**src/rtl/mem_stream_reader.sv**
```systemverilog
`default_nettype none
// ============================================================================
// Module      : mem_stream_reader
// Description : Read-request initiator for one port of the dual-port dataflow
//               memory interface. Issues COUNT reads at base + i*stride,
//               bounds outstanding reads with credits, returns the data in
//               order on a stop-backpressured stream and then pulses done.
// Options     : MEM_STREAM_READER_CHECKSUM_EN adds a running checksum output.
// Revision    : 1.0 - initial release
// ============================================================================
module mem_stream_reader #(
    parameter int ADDR_W  = 16,
    parameter int DATA_W  = 32,
    parameter int MAX_OUT = 4,
    parameter int CNT_W   = 16
) (
    input  logic              clk,
    input  logic              rst_n,
    input  logic              start,
    input  logic [ADDR_W-1:0] base,
    input  logic [ADDR_W-1:0] stride,
    input  logic [CNT_W-1:0]  count,
    output logic              busy,
    output logic              done,
    output logic [ADDR_W-1:0] addr,
    input  logic              addr_stop,
    output logic [DATA_W-1:0] wdata,
    input  logic              wdata_stop,
    output logic [1:0]        wren,
    input  logic              wren_stop,
    output logic              req_valid,
    input  logic [DATA_W-1:0] rsp_data,
    input  logic              rsp_valid,
    output logic              rsp_stop,
    output logic [DATA_W-1:0] dout,
    output logic              dout_valid,
    input  logic              dout_stop
`ifdef MEM_STREAM_READER_CHECKSUM_EN
    ,
    output logic [DATA_W-1:0] checksum
`endif
);

    localparam int PTR_W = $clog2(MAX_OUT);
    localparam int OCC_W = PTR_W + 1;
    localparam logic [OCC_W-1:0] OCC_MAX = OCC_W'(MAX_OUT);

    typedef enum logic [1:0] {
        S_IDLE  = 2'd0,
        S_ISSUE = 2'd1,
        S_DRAIN = 2'd2,
        S_DONE  = 2'd3
    } state_t;

    state_t             state;
    state_t             state_nxt;
    logic [ADDR_W-1:0]  stride_q;
    logic [CNT_W-1:0]   remaining;
    logic [OCC_W-1:0]   inflight;
    logic [OCC_W-1:0]   occ;
    logic [DATA_W-1:0]  mem [MAX_OUT];
    logic [PTR_W-1:0]   wr_ptr;
    logic [PTR_W-1:0]   rd_ptr;

    logic start_ok;
    logic has_credit;
    logic can_issue;
    logic issue;
    logic rsp_write;
    logic pop;

    // Request, response and pop handshakes. The shared request valid is
    // withheld while any channel stalls so all three channels move together.
    assign start_ok   = (state == S_IDLE) && start;
    assign has_credit = (inflight + occ) < OCC_MAX;
    assign can_issue  = (state == S_ISSUE) && (remaining != '0) && has_credit;
    assign req_valid  = can_issue && !addr_stop && !wdata_stop && !wren_stop;
    assign issue      = req_valid;
    assign wdata      = '0;
    assign wren       = 2'b00;

    // Responses with nothing outstanding (e.g. after a reset) are absorbed.
    assign rsp_stop   = (occ == OCC_MAX);
    assign rsp_write  = rsp_valid && !rsp_stop && (inflight != '0);

    assign dout_valid = (occ != '0);
    assign dout       = dout_valid ? mem[rd_ptr] : '0;
    assign pop        = dout_valid && !dout_stop;

    assign busy       = (state == S_ISSUE) || (state == S_DRAIN);
    assign done       = (state == S_DONE);

    // State register
    always_ff @(posedge clk or negedge rst_n) begin
        if (!rst_n) begin
            state <= S_IDLE;
        end else begin
            state <= state_nxt;
        end
    end

    // Next-state logic
    always_comb begin
        state_nxt = state;
        case (state)
            S_IDLE: begin
                if (start) begin
                    state_nxt = (count != '0) ? S_ISSUE : S_DONE;
                end
            end
            S_ISSUE: begin
                if (issue && (remaining == CNT_W'(1))) begin
                    state_nxt = S_DRAIN;
                end
            end
            S_DRAIN: begin
                if ((inflight == '0) && (occ == OCC_W'(1)) && pop) begin
                    state_nxt = S_DONE;
                end
            end
            S_DONE:  state_nxt = S_IDLE;
            default: state_nxt = S_IDLE;
        endcase
    end

    // Address generator and remaining-read counter
    always_ff @(posedge clk or negedge rst_n) begin
        if (!rst_n) begin
            addr      <= '0;
            stride_q  <= '0;
            remaining <= '0;
        end else if (start_ok) begin
            addr      <= base;
            stride_q  <= stride;
            remaining <= count;
        end else if (issue) begin
            addr      <= addr + stride_q;
            remaining <= remaining - CNT_W'(1);
        end
    end

    // Credit bookkeeping: issue, response and pop may coincide in one cycle
    always_ff @(posedge clk or negedge rst_n) begin
        if (!rst_n) begin
            inflight <= '0;
            occ      <= '0;
        end else begin
            inflight <= inflight + OCC_W'(issue) - OCC_W'(rsp_write);
            occ      <= occ + OCC_W'(rsp_write) - OCC_W'(pop);
        end
    end

    // Return FIFO storage and pointers (first-word-fall-through)
    always_ff @(posedge clk or negedge rst_n) begin
        if (!rst_n) begin
            for (int i = 0; i < MAX_OUT; i++) begin
                mem[i] <= '0;
            end
            wr_ptr <= '0;
            rd_ptr <= '0;
        end else begin
            if (rsp_write) begin
                mem[wr_ptr] <= rsp_data;
                wr_ptr      <= wr_ptr + PTR_W'(1);
            end
            if (pop) begin
                rd_ptr <= rd_ptr + PTR_W'(1);
            end
        end
    end

`ifdef MEM_STREAM_READER_CHECKSUM_EN
    // Running sum of delivered words; cleared on an accepted start
    always_ff @(posedge clk or negedge rst_n) begin
        if (!rst_n) begin
            checksum <= '0;
        end else if (start_ok) begin
            checksum <= '0;
        end else if (pop) begin
            checksum <= checksum + dout;
        end
    end
`endif

endmodule
`default_nettype wire
```
**config.mk**
```make
export PLATFORM = ihp-sg13g2
export DESIGN_NAME = mem_stream_reader
export DESIGN_NICKNAME = d
export VERILOG_FILES = /design/src/rtl/mem_stream_reader.sv
export SDC_FILE = /design/constraint.sdc
export NUM_CORES = 1
export LEC_CHECK = 0
export BUFFER_PORTS_ARGS = -buffer_cell sg13g2_buf_2
export CAP_MARGIN = 20
export CORE_UTILIZATION = 54
export DETAILED_ROUTE_END_ITERATION = 16
export PLACE_DENSITY = 0.79
export SLEW_MARGIN = 25
export SYNTH_ARGS = -nofsm -noshare
export SYNTH_HDL_FRONTEND = slang
export SYNTH_SLANG_ARGS = --single-unit
export TNS_END_PERCENT = 1
```
**constraint.sdc**
```tcl
create_clock -name clk -period 4.9 [get_ports clk]
set_input_delay 0.49 -clock clk [delete_from_list [all_inputs] [get_ports clk]]
set_output_delay 0.49 -clock clk [all_outputs]
set_load 0.1 [all_outputs]
```
# [Word-level counts from Yosys, hierarchy flattened]
# Index checks and enable logic that the tools add are counted.
[totals] output_inout_bits=87 ff_bits=188 wordCells=79
[classes] order_cmp=4 n_mux=16 reduce_logical=27 addsub=9 n_bitwise=2 n_eq_ne=9
[op_table] op="128-bit bitwise mux" n=1
[op_table] op="32-bit 2-to-1 mux" n=4
[op_table] op="32-bit binary-select mux with 2-bit select" n=1
[op_table] op="32-bit demux with 2-bit select" n=1
[op_table] op="16-bit 2-to-1 mux" n=4
[op_table] op="16-bit nonzero test" n=2
[op_table] op="16-bit adder" n=1
[op_table] op="16-bit by 1-bit equality test with 1-bit output, second input constant" n=1
[op_table] op="16-bit by 1-bit subtractor with 16-bit output, second input constant" n=1
[op_table] op="1-bit logical AND" n=13
[op_table] op="2-bit 2-to-1 mux" n=4
[op_table] op="2-bit case mux with 4 select lines" n=1
[op_table] op="3-bit by 1-bit adder with 3-bit output" n=2
[op_table] op="3-bit >= comparator, second input constant" n=2
[op_table] op="2-bit inverter with 3-bit output" n=2
[op_table] op="3-bit nonzero test" n=2
[op_table] op="3-bit by 1-bit subtractor with 3-bit output" n=2
[op_table] op="1-bit zero test" n=5
[op_table] op="2-bit by 1-bit adder with 2-bit output, second input constant" n=2
[op_table] op="2-bit equality test, second input constant" n=2
[op_table] op="2-bit by 1-bit inequality test with 1-bit output, second input constant" n=2
[op_table] op="3-bit adder" n=1
[op_table] op="3-bit by 1-bit equality test with 1-bit output, second input constant" n=1
[op_table] op="3-bit equality test, second input constant" n=1
[op_table] op="9 further kinds" n=9

# [Depth between registers and ports, before layout]
# Gate-level depths: netlist of the first run.
[logic_depth] ltp_word=9 ltp_mapped=13

# [Worst setup path after synthesis of the first run]
# No wires, ideal clock.
[synth_path] kind="register to register" start="reg addr[1]" end="reg addr[12]" path_slack_ns=2.644 arrival_time_ns=2.132 stages_incl_launch_ff=13 path_buffers=1 synth_period_minus_slack_ns=2.256 cell_sequence="dfrbpq_1 > buf_8 > a22oi_1 > or3_1 > a221oi_1 > a221oi_1 > a221oi_1 > o21ai_1 > a221oi_1 > or3_1 > nand3_1 > xor2_1 > a21oi_1"
[synth_between] elab_chain_cells=3
[synth_rtl] element="start, declared" line_no="25" rtl="output logic [ADDR_W-1:0] addr,"
[synth_rtl] element="start signal, assigned" line_no="133" rtl="addr <= base;"
[synth_rtl] element="start signal, assigned" line_no="137" rtl="addr <= addr + stride_q;"
[synth_rtl] element="16-bit adder" line_no="137"
[synth_rtl] element="16-bit 2-to-1 mux" line_no="136" rtl="end else if (issue) begin"
[synth_rtl] element="16-bit 2-to-1 mux" line_no="132" rtl="end else if (start_ok) begin"
# Every way passes these cells. The select of a mux whose other input is x is not followed.
# A chain may end at the register's enable or synchronous reset.

# [Worst setup path after layout of the first run]
[layout_path] start="reg rd_ptr[0]" end="out dout[25]"
[layout_between] elab_chain_cells=5
[layout_rtl] element="start, declared" line_no="63" rtl="logic [PTR_W-1:0] rd_ptr;"
[layout_rtl] element="start signal, assigned" line_no="167" rtl="rd_ptr <= rd_ptr + PTR_W'(1);"
[layout_rtl] element="2-bit inverter with 3-bit output (implied by the code)" line_no="87" rtl="assign dout = dout_valid ? mem[rd_ptr] : '0;"
[layout_rtl] element="32-bit binary-select mux with 2-bit select" line_no="87"
[layout_rtl] element="32-bit 2-to-1 mux (implied by the code) (2 in a row)" line_no="87"
[layout_rtl] element="32-bit 2-to-1 mux" line_no="87"
[layout_rtl] element="end, declared" line_no="35" rtl="output logic [DATA_W-1:0] dout,"
# Every way passes these cells. The select of a mux whose other input is x is not followed.

==> results.yml, run 1 <==
min_path:
  hold_class: "in -> reg"
  min_to: "addr[5]"
  holdCritStartpoint: "base[5]"
  whs_path_depth: 3
floorplanning:
  dieArea_um2: 45500
  die_y_um: 213
  start_util_pct: 55.6
  nWellTaps: 0
  rows: 46
  core_area_um2: 30900
  num_io_pins: 175
  die_w_um: 213
detailed_routing:
  wl_metal2_um: 17600
  drt-vias-per-instance: 6.44
  vias: 6630
  wl_metal4_um: 703
  metal3WireLength_um: 13900
  wire_per_inst_um: 31.3
  drtIter0Drc: 258
  drtAntennaViolNets: 0
  route.detailed.drc: 0
  totalWireLength_um: 32200
  firstDrtPassIters: 4
synthesis:
  synth_xor_area_share_pct: 3.80
  yosys.area_share.simple_pct: 11.0
  yosys-top-cells-area: "dfrbpq_1 54%, mux2_1 15%, mux4_1 7.1%, buf_1 3.3%, o21ai_1 2.8%"
  yosysTopAreaCell: "dfrbpq_1"
  synth_comb_area_leader: "multiplexers"
  syn_inst: 816
  netlist_area_um2: 17200
  synth-warning-count: 1
  synth_top_area_share_pct: 53.6
  postSynthAreaPerCell_um2: 21.0
  synth_seq_cells: 188
  synthDistinctLibCells: 31
  synth_compound_area_share_pct: 5.09
  ys_seq_area_share_pct: 53.6
  synthFlopType: "dfrbpq_1"
  synth_mux_area_share_pct: 21.7
setup_path:
  endpoint_kind: "primary output"
  rrSetupSlack_ps: 2710
  r2r_cells: 11
  worstSetupPathType: "reg -> out"
  r2r-end: "addr[14]"
  cp.required_ps: 4410
  arrival_ps: 2280
  cp-start-kind: "flop"
  worst-path-max-fanout: 8
  reg2reg_from: "addr[1]"
clock_network:
  cts_tree: "built"
  cts_max_level: 5
  clockBufferDepth: 3
  numCtsBuffers: 49
  cts_setup_buffers: 0
  numClockSinks: 188
  root_buffer: "buf_8"
  insertion_delay_ps: 370
  cts_resized: 0
  hold_buffers: 0
  clk_pin_slew_ps: 30
status:
  status: "finished, violations left"
  violations: "max-fanout violations"
power:
  power_mw: 7.70
  ir_worst_vdd_mv: 5.83
  p_per_area_nw_per_um2: 384
  total_leakage_power_nw: 830
cells_and_area:
  finalNetCount: 1116
  n_antenna_cell: 0
  drive_gt1_share_pct: 18.4
  syn2layout_area_growth_pct: 16.8
timing:
  period_share_pct: 56.6
  period_minus_slack_ps: 2770
  slew-limit-headroom_pct: 82.5
  layout_setup_ws_ps: 2130
  finClkSkew_ps: 7.26
  hold_violations: 0
  setup_tns_ps: 0
  finalMaxSlewViolations: 0
  tightestPinTransition_ps: 438
  fmax_ghz: 0.361
  rsz0062_at_grt: "no"
  setup_violations: 0
  drv_fanout: 1
placed_design:
  dpl.hpwl_um: 24200
  gp_congestion: 0.524
  portBuffers: 140
  pre_cts_ws_ps: 2500
grt:
  grtUsageTotal_pct: 9.40
  grt_pass1_vias: 7155
  grt_pass1_wl_um: 49700
  grt_max_degree: 17
  overflow: 0
  antenna_found_initial: 0
flow_run:
  maxCapViolations: 0
-- area by class of cell --
type                            instances  area (µm²)
Sequential cell                       188        9210
Inverter                               18        98.0
Clock buffer                           49        1500
Clock inverter                          4        21.8
Tie cell                               34         247
Fill cell                            1403       10800
Timing Repair Buffer                  217        1830
Multi-Input combinational cell        520        7140
-- cells in the mapped netlist, drive strengths merged (6+ instances only) --
cell type	instances
nand4	12
or3	6
a21oi	19
xnor2	29
nor4	6
mux4	32
buf	89
inv	18
dfrbpq	188
nor3	12
a221oi	8
nor2	40
nand2	59
o21ai	53
mux2	138
xor2	16
nor2b	39
and2	9
nand3	12
-- report_power, final --
part	switching (mW)	total (mW)	internal [mW]
clock network	0.475	1.45	0.971
logic	1.72	2.83	1.11
registers	0.364	3.43	3.06
total	2.56	7.70	5.14
-- routing by layer --
layer,share of wire (%),vias up,track usage [%]
Metal3,43,111,14.6
Metal1,-,3412,-
Metal5,0,-,0
Metal2,55,3107,23.8
Metal4,2.2,0,0.126
-- metrics by stage --
step / hold WS [ps] / util, % / instance area [µm²] / std cells
finish: 280 / 64.9 / 20000 / 1030
floorplan: 281 / - / 17400 / 849
detailed placement: 299 / 60.0 / 18500 / 977
CTS: 260 / 64.9 / 20000 / 1030
global route: 251 / 64.9 / 20000 / 1030
global placement: 291 / 60.0 / 18500 / 977
-- registers in the layout, indices dropped and copies added (netlist names) --
signal,count
wr_ptr,2
occ,3
rd_ptr,2
remaining,16
mem,128
state,2
inflight,3
stride_q,16
addr,16
-- cell families (layout without fill, tap and decap cells) --
| family | count (synthesis) | in the layout |
|---|---|---|
| muxes | 170 | 170 |
| DFF | 188 | 188 |
| and+or+nand+nor | 216 | 216 |
| xor gates and xnor gates | 45 | 45 |
| buffers and inverters | 107 | 288 |
| AOI/OAI and AO/OA | 89 | 89 |
| other | 1 | 34 |
-- worst max path at each step --
stage	start	endpoint	slack, ps	cells after the start
2_1_floorplan	addr[1]	addr[12]	2640	12
5_1_grt	rd_ptr[0]	dout[25]	2010	6
4_1_cts	rd_ptr[0]	dout[25]	2100	6
6_report	rd_ptr[0]	dout[25]	2130	6
3_5_place_dp	rd_ptr[0]	dout[25]	2500	6
3_3_place_gp	rd_ptr[0]	dout[26]	2550	6
-- worst max-delay path: stages (launching register included) --
cell and delay [ps]:
dfrbpq_1 270, buf_1 250, buf_1 380, buf_1 410, mux4_1 330, nor2b_1 80, buf_2 190
-- layout by cell type, fill, tap and decap left out, drive strengths merged, types with 5 or more instances in the layout --
cell / n
buf: 266
dfrbpq: 188
mux2: 138
nand2: 59
o21ai: 53
nor2: 40
nor2b: 39
tielo: 34
mux4: 32
xnor2: 29
inv: 22
a21oi: 19
xor2: 16
nor3: 12
nand4: 12
nand3: 12
and2: 9
a221oi: 8
nor4: 6
or3: 6
a22oi: 5
and3: 5
No activity file was read; power rests on OpenSTA's default activity.
==> run 2, diff against run 1 <==
- ABC_AREA: default -> 1
- CORE_UTILIZATION: 54 -> 52
- clock period: 4.9 -> 2.55 ns (I/O delays scaled with it)
==> run 2 against run 1 <==
Compared with the run above: the flow still finishes with violations (max-fanout violations); die area rose by 6.7%; sequential cell count did not move; clock power rose by 91%; combinational power rose by 87%; synthesized cell count rose by 47%; clock skew barely moved; worst hold slack got worse by 210 ps; total power rose by 81%.
==> results.yml, run 2 <==
synthesis:
  yosysTopAreaCell: "dfrbpq_1"
  synthDistinctLibCells: 32
  netlist_area_um2: 17900
  synthFlopType: "dfrbpq_1"
  synth_top_area_share_pct: 51.6
  postSynthAreaPerCell_um2: 14.9
  synth_seq_cells: 188
  ys_seq_area_share_pct: 51.6
  post-synth-top-count-cell: "o21ai_1"
  syn_inst: 1196
  yosys-top-cells-area: "dfrbpq_1 52%, o21ai_1 10%, nand2_1 7.9%, a21oi_1 4.8%, buf_1 3.7%"
  synth-warning-count: 1
  synthTopCellsByCount: "198 x o21ai_1, 195 x nand2_1, 188 x dfrbpq_1, 121 x inv_1, 95 x a21oi_1"
grt:
  grt_pass1_wl_um: 55600
  grtUsageTotal_pct: 9.59
  overflow: 0
  grt_max_degree: 17
  antenna_found_initial: 0
  grt_pass1_vias: 8648
cells_and_area:
  mostFrequentLayoutCell: "o21ai_1"
  regMostFlops: "mem"
  final_util_pct: 62.5
  finalNetCount: 1531
  drive_gt1_share_pct: 15.8
  syn2layout_area_growth_pct: 17.3
  instances_no_fill: 1445
  largest_reg_flops: 128
  final_cell_mix: "198 x o21ai_1, 195 x nand2_1, 188 x dfrbpq_1"
  n_antenna_cell: 0
  fill_cells: 1704
placed_design:
  portBuffers: 140
  gp_congestion: 0.556
  dpl.hpwl_um: 27300
  dp.cells: 1392
timing:
  finClkSkew_ps: 7.24
  hold_violations: 0
  finalMaxSlewViolations: 0
  fmax_ghz: 0.460
  slew-limit-headroom_pct: 85.4
  rsz0062_at_grt: "no"
  period_minus_slack_ps: 2170
  drv_fanout: 1
  period_share_pct: 85.2
  setup_tns_ps: 0
  tightestPinTransition_ps: 366
  whs_ps: 67.1
  setup_violations: 0
min_path:
  hold_class: "in -> reg"
  whs_path_depth: 3
floorplanning:
  die_y_um: 220
  start_util_pct: 53.3
  num_io_pins: 175
  nWellTaps: 0
  die_w_um: 220
  core_area_um2: 33500
  rows: 48
  dieArea_um2: 48500
setup_path:
  cp.required_ps: 2790
  worstSetupPathType: "reg -> reg"
  r2r_cells: 16
  endpoint_kind: "flop"
  cp-start-kind: "flop"
  worst-path-max-fanout: 8
  arrival_ps: 2410
clock_network:
  clockBufferDepth: 3
  cts_resized: 0
  insertion_delay_ps: 370
  clk_pin_slew_ps: 30
  root_buffer: "buf_8"
  cts_max_level: 5
  cts_setup_buffers: 0
  hold_buffers: 0
  numClockSinks: 188
  cts_tree: "built"
  numCtsBuffers: 49
status:
  status: "finished, violations left"
  violations: "max-fanout violations"
detailed_routing:
  metal3WireLength_um: 15800
  drtIter0Drc: 410
  totalWireLength_um: 35500
  drtAntennaViolNets: 0
  firstDrtPassIters: 4
  wl_metal2_um: 18800
  vias: 8419
  wl_metal4_um: 931
  route.detailed.drc: 0
  drt-vias-per-instance: 5.83
  wire_per_inst_um: 24.6
power:
  power_mw: 14.0
  p_per_area_nw_per_um2: 666
  ir_worst_vdd_mv: 8.80
  total_leakage_power_nw: 926
flow_run:
  maxCapViolations: 0
[run 2: cell count changes in the layout (fill, tap and decap cells not counted), sizes merged, moves of 32 or more]
cell / previous run / this run
nand2: 59 / 216
nand2b: 4 / 73
mux2: 138 / 11
inv: 22 / 128
o21ai: 53 / 198
nand3: 12 / 50
mux4: 32 / 0
buf: 266 / 316
a21oi: 19 / 95
[run 2: worst max-delay path: stages, from the launching register on]
cell and delay (ps):
dfrbpq_1 210, nor4_1 280, nand2_2 110, inv_2 50, nand2_1 60, nor2_2 70, nand2_2 70, nor2_1 110
nand2_2 90, nand2_2 100, inv_4 60, nor2_2 130, buf_1 200, buf_1 190, buf_1 190, nand2_1 90
o21ai_1 50
[run 2: cells by family (layout without fill, tap and decap cells)]
kind of cell	after synthesis	after routing	synth area share [%]
compound gates	311	311	16.1
xor+xnor	33	33	2.68
buf+inv	228	444	8.79
flops	188	188	51.6
mux	11	11	1.12
other cells	1	34	0.0406
simple gates	424	424	19.7
[run 2: report_power, final]
part	switching (mW)	internal [mW]
sequential	0.404	5.51
clock	0.901	1.86
combinational	3.84	1.43
[run 2: layer usage]
metal / vias up / part of all wire [%] / track usage (%)
Metal2: 3796 / 53 / 23.6
Metal4: 3 / 2.6 / 0
Metal5: - / 0.039 / 0
Metal3: 153 / 44 / 15.6
Metal1: 4467 / - / -
[run 2: final cells by class]
type | count | area (µm²) | area share, %
clock inverter | 4 | 21.8 | 0.104
inverter | 124 | 695 | 3.32
timing repair buffer | 267 | 2200 | 10.5
tie | 34 | 247 | 1.18
sequential | 188 | 9210 | 43.9
multi-input combinational | 779 | 7080 | 33.8
clock buffer | 49 | 1500 | 7.18
[run 2: worst paths after layout]
path / startpoint / end / slack (ps)
max in group asynchronous: rst_n / mem[99] / 1640
worst max register to register: remaining[6] / addr[3] / 380
worst min register to register: mem[103] / mem[103] / 290
worst max-delay path: remaining[6] / addr[3] / 380
min in group asynchronous: rst_n / mem[94] / 160
worst min-delay path: stride[11] / stride_q[11] / 70
[run 2: metrics by stage]
stage,cell area (µm²),setup WS [ps]
floorplan,18100,318
finish,21000,377
global placement,19400,589
detailed placement,19400,461
global route,21000,149
CTS,21000,413
==> run 3, diff against run 2 <==
- RECOVER_POWER: default -> 25
==> run 3 against run 2 <==
Compared with the run above: the flow still finishes with violations (max-fanout violations); critical path depth is the same; sequential power is essentially flat; sequential cell count is the same; fmax is essentially flat; via count is essentially flat; sequential share of layout area is essentially flat; worst setup slack is essentially flat; cell count is the same; non-clock buffer count is the same; wire length is essentially flat; clock skew is essentially flat; total power is essentially flat; critical endpoint unchanged.
==> results.yml, run 3 (synthesis results as in run 2) <==
setup_path:
  slowest_stage: "nor4_1"
  cpPeakStageDelay_ps: 280
  reg2reg_from: "remaining[6]"
  rrSetupSlack_ps: 380
  crit_chain: "nor4_1, nand2_2, inv_2, nand2_1, nor2_2, nand2_2, nor2_1, nand2_2, nand2_2, inv_4, nor2_2, buf_1, buf_1, buf_1, nand2_1, o21ai_1"
  r2r_cells: 16
  cpMostUsedCell: "nand2_2"
  endpoint: "addr[3]"
  worst-path-max-fanout: 8
  cp.required_ps: 2790
  crit_start: "remaining[6]"
  cp-start-kind: "flop"
  r2r-end: "addr[3]"
  endpoint_kind: "flop"
  worstSetupPathType: "reg -> reg"
  arrival_ps: 2410
grt:
  grt_max_degree: 17
  antenna_found_initial: 0
  grtUsageTotal_pct: 9.59
  overflow: 0
  grt_pass1_vias: 8648
  grt_pass1_wl_um: 55600
timing:
  setup_violations: 0
  fmax_ghz: 0.460
  hold_violations: 0
  period_minus_slack_ps: 2170
  layout_setup_ws_ps: 377
  tightestPinTransition_ps: 362
  finClkSkew_ps: 7.03
  finalMaxSlewViolations: 0
  period_share_pct: 85.2
  slew-limit-headroom_pct: 85.5
  setup_tns_ps: 0
  drv_fanout: 1
  rsz0062_at_grt: "no"
power:
  total_leakage_power_nw: 926
  ir_worst_vdd_mv: 8.82
  p_per_area_nw_per_um2: 666
cells_and_area:
  largest_reg_flops: 128
  final_cell_mix: "198 x o21ai_1, 195 x nand2_1, 188 x dfrbpq_1"
  syn2layout_area_growth_pct: 17.3
  drive_gt1_share_pct: 15.5
  regMostFlops: "mem"
  stdcell_area_um2: 21000
  mostFrequentLayoutCell: "o21ai_1"
  n_antenna_cell: 0
  finalNetCount: 1531
detailed_routing:
  totalWireLength_um: 35500
  vias: 8425
  firstDrtPassIters: 5
  drt-vias-per-instance: 5.83
  drtIter0Drc: 410
  wire_per_inst_um: 24.6
  route.detailed.drc: 0
  drtAntennaViolNets: 0
clock_network:
  numClockSinks: 188
  cts_setup_buffers: 0
  cts_max_level: 5
  cts_tree: "built"
  insertion_delay_ps: 370
  numCtsBuffers: 49
  clockBufferDepth: 3
  root_buffer: "buf_8"
  clk_pin_slew_ps: 30
  hold_buffers: 0
  cts_resized: 0
placed_design:
  dpl.hpwl_um: 27300
  gp_congestion: 0.556
  placed_cell_area_um2: 19400
  portBuffers: 140
  pre_cts_ws_ps: 461
floorplanning:
  dieArea_um2: 48500
  die_w_um: 220
  die_y_um: 220
  core_area_um2: 33500
  num_io_pins: 175
  start_util_pct: 53.3
  nWellTaps: 0
  rows: 48
min_path:
  hold_class: "in -> reg"
flow_run:
  maxCapViolations: 0
status:
  status: "finished, violations left"
  violations: "max-fanout violations"
[run 3: changes by cell type in the layout (fill, tap and decap cells not counted)]
cell,previous run,this run
buf_1,120,124
buf_2,147,143
[run 3: worst min path at each step]
stage | start | end | cells past startpoint
detailed placement | mem[118] | mem[118] | 2
global route | stride[11] | stride_q[11] | 3
CTS | stride[11] | stride_q[11] | 3
global placement | mem[67] | mem[67] | 2
finish | stride[11] | stride_q[11] | 3
floorplan | rd_ptr[1] | rd_ptr[1] | 1
[run 3: area by class of cell]
class	instances	area [µm²]
fillers	1708	12600
flip-flops and latches	188	9210
multi-input cells	779	7080
repair buffers	267	2200
clock buffers	49	1500
inverters	124	695
tie cells	34	247
clock inverters	4	21.8
[run 3: per-layer routing]
layer	track usage [%]	share of wire (%)	routed length (µm)
Metal5	0	0.025	9
Metal4	0	2.4	866
Metal3	15.6	44	15800
Metal2	23.6	53	18800
[run 3: through the flow]
stage	utilization, %	hold WS (ps)	power (mW)	cells
after floorplan	-	260	9.97	1229
after detailed placement	58.0	279	11.2	1392
after CTS	62.5	45.4	14.0	1445
after global routing	62.5	45.3	14.6	1445
after global placement	58.0	275	11.0	1392
final	62.5	67.8	14.0	1445
[run 3: critical path: cells and delay by family, from the launching register on]
kind,cells,cell delay (ps)
simple gates,10,1100
compound gates,1,50
flops,1,210
buf+inv,5,690
[run 3: power by group]
part | internal [mW] | switching, mW | total, mW
clock network | 1.86 | 0.899 | 2.76
registers | 5.51 | 0.403 | 5.92
logic | 1.43 | 3.85 | 5.28
total | 8.81 | 5.15 | 14.0
